$ cat config.mk
export PLATFORM = asap7
export DESIGN_NAME = sensor_alarm_qualifier
export DESIGN_NICKNAME = d
export VERILOG_FILES = /design/src/rtl/sensor_alarm_qualifier.sv
export SDC_FILE = /design/constraint.sdc
export NUM_CORES = 1
export LEC_CHECK = 0
export BUFFER_PORTS_ARGS = -buffer_cell BUFx2_ASAP7_75t_R
export CORE_ASPECT_RATIO = 0.75
export CORE_MARGIN = 0.75
export CORE_UTILIZATION = 54
export CORNER = WC
export CTS_CLUSTER_DIAMETER = 40
export CTS_CLUSTER_SIZE = 16
export DETAILED_ROUTE_END_ITERATION = 7
export GPL_ROUTABILITY_DRIVEN = 0
export PLACE_DENSITY_LB_ADDON = 0.15
export SLEW_MARGIN = 30
export SYNTH_ARGS = -nofsm -noshare
export SYNTH_HDL_FRONTEND = slang
export SYNTH_HIERARCHICAL = 1
export SYNTH_MINIMUM_KEEP_SIZE = 0
export SYNTH_SLANG_ARGS = --single-unit
$ cat constraint.sdc
# times in ps, capacitances in fF
create_clock -name clk -period 530 [get_ports clk]
set_input_delay 0 -clock clk [delete_from_list [all_inputs] [get_ports clk]]
set_output_delay 0 -clock clk [all_outputs]
set_load 5 [all_outputs]
$ cat src/rtl/sensor_alarm_qualifier.sv
// Sensor front end for the fire-alarm path: qualifies DHT temperature/humidity
// readings with hysteresis and N-sample confirmation, filters the smoke pin and flags stale sensors.

module sensor_alarm_channel #(
    parameter logic [7:0] HI        = 8'd50,
    parameter logic [7:0] LO        = 8'd45,
    parameter int         CONFIRM_N = 3
) (
    input  logic       clk,
    input  logic       rst,
    input  logic       accept,
    input  logic [7:0] data,
    output logic       flag
);

    typedef enum logic [0:0] {
        ST_NORMAL = 1'b0,
        ST_ALARM  = 1'b1
    } state_t;

    // cc counts qualifying samples already seen, so the N-th one arrives when cc == N-1
    localparam logic [3:0] CONFIRM_LAST = 4'(CONFIRM_N - 1);

    state_t     state_q;
    state_t     state_d;
    logic [3:0] cc_q;
    logic [3:0] cc_d;
    logic       flag_q;
    logic       flag_d;

    // State, confirm counter and flag registers
    always_ff @(posedge clk) begin
        if (rst) begin
            state_q <= ST_NORMAL;
            cc_q    <= 4'd0;
            flag_q  <= 1'b0;
        end else begin
            state_q <= state_d;
            cc_q    <= cc_d;
            flag_q  <= flag_d;
        end
    end

    // Next state: count consecutive qualifying accepted samples, any other sample restarts the count
    always_comb begin
        state_d = state_q;
        cc_d    = cc_q;
        if (accept) begin
            case (state_q)
                ST_NORMAL: begin
                    if (data >= HI) begin
                        if (cc_q == CONFIRM_LAST) begin
                            state_d = ST_ALARM;
                            cc_d    = 4'd0;
                        end else begin
                            cc_d    = cc_q + 4'd1;
                        end
                    end else begin
                        cc_d = 4'd0;
                    end
                end
                ST_ALARM: begin
                    if (data <= LO) begin
                        if (cc_q == CONFIRM_LAST) begin
                            state_d = ST_NORMAL;
                            cc_d    = 4'd0;
                        end else begin
                            cc_d    = cc_q + 4'd1;
                        end
                    end else begin
                        cc_d = 4'd0;
                    end
                end
                default: begin
                    state_d = ST_NORMAL;
                    cc_d    = 4'd0;
                end
            endcase
        end else begin
            state_d = state_q;
            cc_d    = cc_q;
        end
    end

    // Output: flag mirrors the next state so it is registered alongside it
    always_comb begin
        flag_d = 1'b0;
        if (state_d == ST_ALARM) begin
            flag_d = 1'b1;
        end else begin
            flag_d = 1'b0;
        end
    end

    assign flag = flag_q;

endmodule

module sensor_alarm_qualifier #(
    parameter int         CLK_FREQ     = 40_000_000,
    parameter logic [7:0] TEMP_HI      = 8'd50,
    parameter logic [7:0] TEMP_LO      = 8'd45,
    parameter logic [7:0] HUM_HI       = 8'd90,
    parameter logic [7:0] HUM_LO       = 8'd85,
    parameter int         CONFIRM_N    = 3,
    parameter int         SMOKE_FILT   = CLK_FREQ / 100 - 1,
    parameter int         STALE_CYCLES = CLK_FREQ * 3
) (
    input  logic       clk,
    input  logic       rst,
    input  logic       data_valid,
    input  logic       data_err,
    input  logic [7:0] temp_data,
    input  logic [7:0] hum_data,
    input  logic       smoke_raw,
    output logic       temp,
    output logic       hum,
    output logic       smoke,
    output logic       sensor_fault,
    output logic [7:0] sample_cnt
);

    localparam logic [31:0] FILT_LAST = (SMOKE_FILT > 0) ? 32'(SMOKE_FILT - 1) : 32'd0;
    localparam logic [31:0] STALE_LIM = 32'(STALE_CYCLES);

    logic        accept_s;
    logic [7:0]  sample_cnt_q;
    logic [7:0]  sample_cnt_d;
    logic        sync1_q;
    logic        sync1_d;
    logic        s_sync_q;
    logic        s_sync_d;
    logic        smoke_q;
    logic        smoke_d;
    logic [31:0] filt_cnt_q;
    logic [31:0] filt_cnt_d;
    logic [31:0] stale_q;
    logic [31:0] stale_d;
    logic        fault_q;
    logic        fault_d;

    assign accept_s = data_valid & ~data_err;

    sensor_alarm_channel #(
        .HI        (TEMP_HI),
        .LO        (TEMP_LO),
        .CONFIRM_N (CONFIRM_N)
    ) u_temp (
        .clk    (clk),
        .rst    (rst),
        .accept (accept_s),
        .data   (temp_data),
        .flag   (temp)
    );

    sensor_alarm_channel #(
        .HI        (HUM_HI),
        .LO        (HUM_LO),
        .CONFIRM_N (CONFIRM_N)
    ) u_hum (
        .clk    (clk),
        .rst    (rst),
        .accept (accept_s),
        .data   (hum_data),
        .flag   (hum)
    );

    // Sample counter, smoke synchronizer/filter and stale-timer registers
    always_ff @(posedge clk) begin
        if (rst) begin
            sample_cnt_q <= 8'd0;
            sync1_q      <= 1'b0;
            s_sync_q     <= 1'b0;
            smoke_q      <= 1'b0;
            filt_cnt_q   <= 32'd0;
            stale_q      <= 32'd0;
            fault_q      <= 1'b0;
        end else begin
            sample_cnt_q <= sample_cnt_d;
            sync1_q      <= sync1_d;
            s_sync_q     <= s_sync_d;
            smoke_q      <= smoke_d;
            filt_cnt_q   <= filt_cnt_d;
            stale_q      <= stale_d;
            fault_q      <= fault_d;
        end
    end

    // Accepted-sample counter wraps naturally at 8 bits
    always_comb begin
        sample_cnt_d = sample_cnt_q;
        if (accept_s) begin
            sample_cnt_d = sample_cnt_q + 8'd1;
        end else begin
            sample_cnt_d = sample_cnt_q;
        end
    end

    // Smoke: a level differing from the accepted one must persist SMOKE_FILT cycles
    always_comb begin
        sync1_d    = smoke_raw;
        s_sync_d   = sync1_q;
        smoke_d    = smoke_q;
        filt_cnt_d = 32'd0;
        if (s_sync_q == smoke_q) begin
            filt_cnt_d = 32'd0;
        end else if (filt_cnt_q >= FILT_LAST) begin
            smoke_d    = s_sync_q;
            filt_cnt_d = 32'd0;
        end else begin
            filt_cnt_d = filt_cnt_q + 32'd1;
        end
    end

    // Stale timer saturates; an accepted sample always wins over reaching the limit
    always_comb begin
        stale_d = stale_q;
        fault_d = 1'b0;
        if (accept_s) begin
            stale_d = 32'd0;
            fault_d = 1'b0;
        end else if (stale_q >= STALE_LIM) begin
            stale_d = STALE_LIM;
            fault_d = 1'b1;
        end else begin
            stale_d = stale_q + 32'd1;
            fault_d = ((stale_q + 32'd1) >= STALE_LIM);
        end
    end

    assign smoke        = smoke_q;
    assign sensor_fault = fault_q;
    assign sample_cnt   = sample_cnt_q;

endmodule

==> results by group, run 1 <==
Drt
  • WL per Instance: 1.58 um
  • Routed WL: 911 um
  • Via Count: 3802
  • Iteration-0 DRC count of the detailed router: 37
  • Via/cell ratio: 6.61
  • First-pass iteration count of the detailed router: 4
  • Post-DRT Antenna Nets: 0
  • Drt drc: 0

Timing
  • Rel. slew slack: 58.4%
  • Final setup violation count: 0
  • F_max: 1.95 GHz
  • Fin crit period: 513 ps
  • Period utilization: 96.7%
  • Fin Setup TNS: 0 ps
  • Final Hold Viols: 0
  • Clock skew: 6.47 ps
  • Slew @ Worst Pin: 133 ps
  • Unrepaired setup endpoints after global routing: false
  • Final Max Slew Viols: 0

Layout
  • Ant. Diodes: 0
  • P&R area growth vs syn: 16.1%
  • Multi-input gate area: 28.3 sq um
  • Layout Nets: 527
  • Share of layout cells above drive strength 1: 39.3%
  • Fillcell total: 536
  • Layout Utilization: 64.5%
  • Storage cell area: 25.1 sq um

Floorplanning
  • CORE AREA: 102 sq um
  • DIE HEIGHT: 10.4 um
  • Chip width: 13.3 um
  • # IOs: 33
  • Initial Util: 55.6%
  • Die area: 138 sq um
  • Cell Rows: 32

Yosys
  • Sequential share of the synthesized area: 44.4%
  • Syn avg cell area: 0.137 sq um
  • Main synth FF type: DFFHQNx1
  • Area leader, netlist: DFFHQNx1
  • Cells after Synth: 414
  • Synth async-reset ratio: 0%
  • Area fraction of the dominant cell type after synthesis: 44.4%
  • #FFs+latches synth: 86
  • Ys Warns: 34
  • Post-Syn Area: 56.5 sq um
  • Synth cell types: 36
  • Top cells by area, synth: DFFHQNx1, AND3x1, OA21x2, OR3x1, NAND2x1

CTS
  • Maximum buffer depth of the clock tree: 2
  • Clock sinks: 86
  • CTS tree: done
  • Clock insertion delay at the later pin of the skew report: 93 ps
  • Clock-pin slew on the worst setup and hold paths: 40 ps
  • Num CTS Buffers: 9
  • H-Tree Depth: 3
  • Clock root cell: BUFx4

Power
  • P_leak: 0.829 uW
  • Max IR drop VDD: 1.24 mV
  • Pwr Density: 4130 nW/um^2

Global routing
  • GRT Resource Usage Total: 8.47%
  • Largest net degree at the start of global routing: 20
  • First-pass GRT wire length: 1520 um
  • Total gr overflow: 0
  • Vias in the first global route: 3483

Critical path
  • Reg-to-Reg Start: stale_q[4]
  • CP arrival: 588 ps
  • Reg2reg path depth: 8
  • CP endpoint kind: flip-flop
  • Worst-path cell chain: OR4x1 > OR3x1 > BUFx6f > OR3x1 > XOR2x2 > OR4x1 > AND4x1 > AO31x2
  • CP Max Fanout: 8
  • Startpoint Class: flip-flop
  • CP Data Required Time: 605 ps
  • CP max-delay cell: DFFHQNx1
  • Crit path launch: stale_q[4]
  • Critical Path Max Stage Delay: 85 ps
  • Crit Path Class: reg2reg

Worst hold path
  • Hold Path Cell Cnt: 5
  • Hold path start: data_err
  • HP Class: in2reg

Outcome
  • Outcome: finished clean

Place
  • Post-DP HPWL: 678 um
  • Buffers on Ports: 30

Job
  • Max Cap Viol: 0
-- worst max-delay path, delay by kind of cell (launching register included) --
family	cells	cell delay [ps]
compound gates	1	33
xor+xnor	1	54
buf+inv	1	43
flops	1	85
simple gates	5	277
-- kinds of logic (layout without fill, tap and decap cells) --
logic type,Yosys count,count (layout),share of synthesized area [%]
and+or+nand+nor,184,184,30.5
other,1,18,0.0774
AOI/OAI and AO/OA,66,66,13.7
DFF,86,86,44.4
xor gates and xnor gates,21,21,5.96
buffers and inverters,56,136,5.39
-- synthesized netlist by cell type (10+ instances only) --
master,count
DFFHQNx1,86
OR3x1,28
NOR2x1,12
OR4x1,17
BUFx2,15
NAND2x1,26
OR2x2,16
AND2x2,17
OAI21x1,12
OA21x2,25
AND3x1,39
OA211x2,14
XOR2x2,11
INVx1,38
XNOR2x2,10
-- timing repair --
| action | in CTS | in global routing |
|---|---|---|
| resized for setup | 0 | 2 |
| endpoints found under the setup margin | 0 | 1 |
| hold buffers | 16 | 0 |
| hold endpoints to repair | 14 | 0 |
| setup buffers | 0 | 2 |
-- per-layer routing --
| metal | global-route usage (%) | wire, um | up-vias |
|---|---|---|---|
| M6 | 0 | 0 | 0 |
| M5 | 1.92 | 16 | 0 |
| M3 | 15.2 | 408 | 169 |
| M7 | 0 | 0 | - |
| M1 | - | - | 1603 |
| M4 | 3.44 | 77 | 20 |
| M2 | 21.0 | 409 | 2010 |
-- flip-flops by register name (all words and copies together) (netlist names) --
signal          count
filt_cnt_q         32
stale_q            32
sample_cnt          8
u_hum/cc_q          4
u_temp/cc_q         4
s_sync_d            1
s_sync_q            1
sensor_fault        1
smoke               1
u_hum/state_q       1
u_temp/state_q      1
-- worst paths after layout --
kind / to / slack (ps)
worst max register to register: sensor_fault / 17
worst min-delay path: sample_cnt[2] / 7
worst max-delay path: sensor_fault / 17
worst min register to register: sample_cnt[2] / 99
-- cell usage in the layout, fill, tap and decap left out, types with 3 or more instances in the layout --
cell / count
OA21x2: 25
TIELOx1: 18
BUFx4: 9
AO21x1: 5
OA211x2: 14
XNOR2x2: 10
OAI21x1: 12
AOI211x1: 3
NOR2x1: 12
INVx1: 38
AND5x1: 7
NAND2x1: 26
OR2x2: 16
NOR3x1: 4
OR5x1: 3
XOR2x2: 11
AND2x2: 17
DFFHQNx1: 86
OR4x1: 17
OR3x1: 28
BUFx2: 80
AND4x1: 9
AND3x1: 39
-- where the power goes --
| part | switching, uW | internal (uW) | total, uW |
|---|---|---|---|
| clock network | 51.1 | 44.2 | 95.3 |
| logic | 9.47 | 10.1 | 20.1 |
| registers | 2.91 | 153 | 156 |
-- layout make-up --
type	instances	share of cell area [%]
tie	18	1.20
inverter	39	2.62
tap	64	2.84
sequential	86	38.2
clock buffer	13	2.38
timing repair buffer	81	9.11
clock inverter	3	0.422
multi-input combinational	271	43.2
-- through the flow --
step	instance area, sq um	instances	hold slack, ps	setup slack, ps	total power (uW)
finish	65.6	575	6.57	17.3	271
global route	65.6	575	4.34	4.21	278
CTS	65.4	573	2.55	0.559	273
detailed placement	62.4	541	35.8	-0.410	180
global placement	62.4	541	35.4	9.35	180
floorplan	57.3	431	-7.24	-27.9	176
(Power assumes the default switching activity.)
==> run 2: changes to the inputs <==
- ABC_AREA: default -> 1
- CORE_UTILIZATION: 54 -> 55
==> run 2 against run 1 <==
Compared with the run above:
- sequential cell count stayed put
- via count grew 16%
- register-to-register slack improved by 29 ps
- core utilization fell by 1.7 points
- combinational power up 21%
- fmax rose by 6.1%
- wire length is 19% higher
- critical endpoint unchanged
- cell area increased by 23%
- highest routed layer unchanged
- clock-buffer cell count shrank 2
- global-route usage grew 0.15 points
- worst hold slack lost 3.6 ps
==> results by group, run 2 <==
Power
  • Power share of the sequential group: 52.6%
  • Sw Pwr: 75.1 uW
  • Pwr Density: 3690 nW/um^2
  • Clk pwr share: 39.2%
  • Comb pwr share: 8.2%
  • Net Sw Frac: 25.3%
  • Final Power: 297 uW
  • Cell Int Power: 221 uW
  • P_leak: 0.908 uW
  • Max IR drop VDD: 1.65 mV

Critical path
  • Startpoint Class: flip-flop
  • CP most frequent cell: NOR2x1
  • CP max-delay cell: DFFHQNx1
  • CP Max Fanout: 5
  • CP Data Required Time: 601 ps
  • Worst-path cell chain: NOR2x1 > NAND2x1 > NOR2x1 > AND2x2 > NOR2x1 > NOR2x1 > NAND2x1 > NOR2x1 > NOR2x1 > NAND3x1 > AOI21x1
  • Critical Path Max Stage Delay: 115 ps
  • Reg-to-Reg Start: stale_q[9]
  • Crit Path Class: reg2reg
  • CP arrival: 555 ps
  • CP endpoint kind: flip-flop
  • Reg2reg path depth: 11
  • R2r endpoint: sensor_fault
  • Reg2Reg Setup Slack: 47 ps

Place
  • Buffers on Ports: 30
  • Setup WS pre-CTS: 54.2 ps
  • DP Cell Count: 687
  • Post-DP HPWL: 838 um

Drt
  • Routed WL: 1080 um
  • WL per Instance: 1.49 um
  • Iteration-0 DRC count of the detailed router: 64
  • First-pass iteration count of the detailed router: 2
  • Via Count: 4412
  • Via/cell ratio: 6.09
  • Post-DRT Antenna Nets: 0
  • Drt drc: 0

CTS
  • CTS resizes: 0
  • Clock root cell: BUFx4
  • Clock sinks: 86
  • Clock insertion delay at the later pin of the skew report: 97 ps
  • H-Tree Depth: 3
  • CTS tree: done
  • Maximum buffer depth of the clock tree: 2
  • Num CTS Buffers: 9
  • Clock-pin slew on the worst setup and hold paths: 44 ps

Yosys
  • Ys Warns: 34
  • Post-Syn Area: 71.8 sq um
  • Synth cell types: 34
  • Syn avg cell area: 0.125 sq um
  • Synth cell count leaders: NOR2x1, DFFHQNx1, NAND2x1
  • #FFs+latches synth: 86
  • Synth async-reset ratio: 0%
  • Cells after Synth: 574
  • Main synth FF type: DFFHQNx1
  • Top cells by area, synth: DFFHQNx1, NOR2x1, NAND2x1, AOI21x1, INVx1
  • Area fraction of the dominant cell type after synthesis: 34.9%
  • Area leader, netlist: DFFHQNx1
  • Top-count cell post-synth: NOR2x1
  • Sequential share of the synthesized area: 34.9%

Timing
  • Period utilization: 91.2%
  • Rel. slew slack: 34.3%
  • Fin crit period: 483 ps
  • Slew @ Worst Pin: 210 ps
  • Setup WS post-layout: 46.6 ps
  • Final hold slack: 2.98 ps
  • Final setup violation count: 0
  • F_max: 2.07 GHz
  • Final Max Slew Viols: 0
  • Clock skew: 7.65 ps
  • Unrepaired setup endpoints after global routing: false
  • Final Hold Viols: 0
  • Fin Setup TNS: 0 ps

Floorplanning
  • Cell Rows: 36
  • Initial Util: 56.0%
  • Die area: 167 sq um
  • DIE HEIGHT: 11.4 um
  • Chip width: 14.7 um
  • CORE AREA: 128 sq um
  • # IOs: 33

Layout
  • Fin cells: 725
  • Ant. Diodes: 0
  • Share of layout cells above drive strength 1: 26.0%
  • P&R area growth vs syn: 12.1%
  • Multi-input gate area: 41.6 sq um
  • Layout Nets: 669
  • Storage cell area: 25.1 sq um
  • Fillcell total: 639
  • Most frequent cells in the layout: NOR2x1, DFFHQNx1, NAND2x1, INVx1, BUFx2
  • Commonest non-fill, non-tap cell in the layout: NOR2x1

Job
  • Max Cap Viol: 0

Global routing
  • Total gr overflow: 0
  • Vias in the first global route: 4211
  • First-pass GRT wire length: 1830 um
  • GRT Resource Usage Total: 8.62%
  • Largest net degree at the start of global routing: 18

Worst hold path
  • HP Class: in2reg
  • Hold Path Cell Cnt: 6
  • Hold Crit Endpoint: u_temp/state_q
  • Hold path start: temp_data[5]

Outcome
  • Outcome: finished clean
[run 2: cell count changes after synthesis, sizes merged, moves of 8 or more]
cell / before / now
OR4: 19 / 1
NAND3: 0 / 17
NAND2: 26 / 94
OA21: 25 / 11
XOR2: 11 / 20
AND3: 40 / 15
BUF: 17 / 9
OR3: 29 / 3
AOI21: 2 / 37
INV: 39 / 92
OA211: 14 / 1
OR2: 16 / 6
NOR2: 12 / 108
[run 2: what timing repair did]
| item | in CTS | in global routing |
|---|---|---|
| setup buffers | 0 | 0 |
| hold buffers | 22 | 0 |
| setup endpoints to repair | 0 | 0 |
| endpoints found under the hold margin | 18 | 0 |
[run 2: per-layer routing]
metal	vias up	wire, um	track usage (%)
M3	151	468	15.6
M6	0	0	0
M5	0	25	2.23
M2	2329	507	21.9
M4	30	79	2.43
M1	1902	-	-
M7	-	0	0
[run 2: worst max-delay path by stage]
stage / slack, ps / end / from / depth (start not counted)
6_report: 47 / sensor_fault / stale_q[9] / 11
5_1_grt: 17 / sensor_fault / stale_q[9] / 11
4_1_cts: 44 / sensor_fault / stale_q[9] / 11
3_5_place_dp: 54 / sensor_fault / stale_q[8] / 11
3_3_place_gp: 60 / sensor_fault / stale_q[0] / 12
2_1_floorplan: 93 / sensor_fault / stale_q[0] / 12
[run 2: critical path: cells and delay by family, from the launching register on]
family,cells,cell delay (ps)
and+or+nand+nor,10,323
AOI/OAI and AO/OA,1,18
DFF,1,115
[run 2: cell families (layout without fill, tap and decap cells)]
| family | Yosys count | count (layout) | synth area share, % |
|---|---|---|---|
| flops | 86 | 86 | 34.9 |
| other cells | 1 | 18 | 0.0609 |
| xor+xnor | 26 | 26 | 5.85 |
| compound gates | 81 | 81 | 12.9 |
| simple gates | 279 | 279 | 39.1 |
| buf+inv | 101 | 163 | 7.11 |
[run 2: metrics by stage]
stage	area, sq um	util, %
6_report	80.5	62.8
5_1_grt	80.5	62.8
2_1_floorplan	72.5	-
3_3_place_gp	76.2	59.5
4_1_cts	80.5	62.8
3_5_place_dp	76.2	59.5
[run 2: power groups by stage]
| stage | Clock [uW] | Combinational, uW | Sequential, uW |
|---|---|---|---|
| floorplan | 0 | 18.7 | 162 |
| global placement | 0 | 22.2 | 162 |
| detailed placement | 0 | 22.6 | 162 |
| CTS | 119 | 24.4 | 156 |
| global route | 124 | 25.8 | 156 |
| finish | 116 | 24.3 | 156 |
[run 2: cell type report]
type	instances	area share, %
clock buffers	11	2.23
repair buffers	55	4.98
well taps	72	2.61
multi-input cells	386	51.6
clock inverters	5	1.16
inverters	92	5.25
tie cells	18	0.978
flip-flops and latches	86	31.2
==> run 3: changes to the inputs <==
- CORE_UTILIZATION: 55 -> 54
- HOLD_SLACK_MARGIN: default -> 2.0
- clock period: 530 -> 540 ps (I/O delays scaled with it)
==> run 3 against run 2 <==
Compared with the run above:
- combinational power fell by 2%
- die area rose by 1.6%
- register-to-register slack improved by 17 ps
- critical endpoint unchanged
==> results by group, run 3 (synthesized netlist as in run 2, its figures left out) <==
Outcome
  • Outcome: finished clean

Drt
  • Via/cell ratio: 6.02
  • Drt drc: 0
  • M3 wire length: 493 um
  • WL per Instance: 1.54 um
  • First-pass iteration count of the detailed router: 5
  • Iteration-0 DRC count of the detailed router: 74
  • Post-DRT Antenna Nets: 0
  • Via Count: 4351
  • M2 Wirelength: 503 um
  • Routed WL: 1110 um
  • WL M4: 87 um

CTS
  • CTS tree: done
  • Clock insertion delay at the later pin of the skew report: 95 ps
  • Maximum buffer depth of the clock tree: 2
  • CTS resizes: 0
  • Clock root cell: BUFx4
  • H-Tree Depth: 3
  • Clock sinks: 86
  • Clock-pin slew on the worst setup and hold paths: 40 ps
  • Num CTS Buffers: 9

Critical path
  • Critical Path Max Stage Delay: 109 ps
  • Crit Path Class: reg2reg
  • CP most frequent cell: NOR2x1
  • CP Data Required Time: 610 ps
  • Reg2Reg Setup Slack: 63 ps
  • WP buf/inv: 1
  • Reg-to-Reg Start: stale_q[8]
  • Reg2reg path depth: 12
  • CP arrival: 546 ps
  • Worst-path cell chain: NOR2x2 > NAND2x1 > NOR2x1 > NAND2x2 > INVx2 > NOR2x1 > NOR2x1 > NAND2x1 > NOR2x1 > NOR2x1 > NAND3x1 > AOI21x1
  • Top delay family on crit path: simple AND/OR/NAND/NOR gates
  • Startpoint Class: flip-flop
  • R2r endpoint: sensor_fault
  • CP max-delay cell: DFFHQNx1
  • CP Max Fanout: 4
  • CP endpoint kind: flip-flop

Floorplanning
  • Chip width: 14.8 um
  • DIE HEIGHT: 11.5 um
  • Initial Util: 55.6%
  • Die area: 170 sq um
  • CORE AREA: 129 sq um
  • Cell Rows: 36
  • # IOs: 33

Timing
  • Slew @ Worst Pin: 211 ps
  • Final Hold Viols: 0
  • F_max: 2.10 GHz
  • Fin Setup TNS: 0 ps
  • Final Max Slew Viols: 0
  • Clock skew: 6.81 ps
  • Final hold slack: 9.52 ps
  • Fin crit period: 477 ps
  • Period utilization: 88.3%
  • Rel. slew slack: 34.1%
  • Final setup violation count: 0
  • Unrepaired setup endpoints after global routing: false

Place
  • DP Cell Count: 688
  • Post-DP HPWL: 860 um
  • Buffers on Ports: 30

Layout
  • Ant. Diodes: 0
  • Fillcell total: 684
  • Layout Nets: 668
  • P&R area growth vs syn: 11.2%
  • Fin cells: 723
  • Commonest non-fill, non-tap cell in the layout: NOR2x1
  • Most frequent cells in the layout: NOR2x1, DFFHQNx1, NAND2x1, INVx1, BUFx2
  • Storage cell area: 25.1 sq um
  • Multi-input gate area: 41.6 sq um
  • Share of layout cells above drive strength 1: 25.8%
  • Layout Utilization: 61.8%

Worst hold path
  • Hold Crit Endpoint: u_temp/state_q
  • Hold Path Cell Cnt: 6
  • Hold path start: temp_data[5]
  • HP Class: in2reg

Global routing
  • GRT Resource Usage Total: 8.66%
  • Largest net degree at the start of global routing: 18
  • Total gr overflow: 0
  • First-pass GRT wire length: 1910 um
  • Vias in the first global route: 4264

Job
  • Max Cap Viol: 0

Power
  • Max IR drop VDD: 1.75 mV
  • Pwr Density: 3470 nW/um^2
  • P_leak: 0.897 uW
==> run 3: area by class of cell <==
class                           count  area share (%)
Tap cell                           72            2.63
Tie cell                           18           0.986
Clock inverter                      3           0.621
Multi-Input combinational cell    386            52.1
Clock buffer                       12            2.05
Sequential cell                    86            31.4
Timing Repair Buffer               54            4.93
Inverter                           92            5.30
==> run 3: worst max-delay path by stage <==
stage,start,endpoint,slack [ps],cells after the start
2_1_floorplan,stale_q[0],sensor_fault,103,12
3_3_place_gp,stale_q[0],sensor_fault,70,12
3_5_place_dp,stale_q[9],sensor_fault,68,12
4_1_cts,stale_q[8],sensor_fault,62,12
5_1_grt,stale_q[9],sensor_fault,35,12
6_report,stale_q[8],sensor_fault,63,12
==> run 3: per-layer routing <==
layer  share of wire (%)  global-route usage, %  up-vias
M1                     -                      -     1900
M2                    45                   22.0     2269
M3                    44                   15.5      154
M4                   7.8                   3.11       28
M5                   2.4                   2.13        0
M6                     0                      0        0
M7                     0                      0        -
==> run 3: repair_timing <==
item / 4_1_cts / 5_1_grt
hold buffers: 20 / 0
hold endpoints to repair: 16 / 0
setup buffers: 0 / 0
==> run 3: power by group <==
group / total [uW] / internal (uW) / switching, uW
sequential: 154 / 149 / 3.88
clock: 99.8 / 48.2 / 51.6
combinational: 23.9 / 10.0 / 13.3
==> run 3: per-stage QoR <==
step	total power [uW]	setup WS (ps)	cell area (sq um)
finish	277	63.3	79.8
global route	284	34.8	79.8
CTS	279	61.6	79.8
detailed placement	182	68.2	76.2
global placement	181	69.8	76.2
floorplan	177	103	72.5
==> run 3: worst register-to-register path: stages, from the launching register on <==
cell	delay, ps
DFFHQNx1	109
NOR2x2	42
NAND2x1	43
NOR2x1	46
NAND2x2	42
INVx2	22
NOR2x1	25
NOR2x1	21
NAND2x1	27
NOR2x1	22
NOR2x1	20
NAND3x1	17
AOI21x1	18
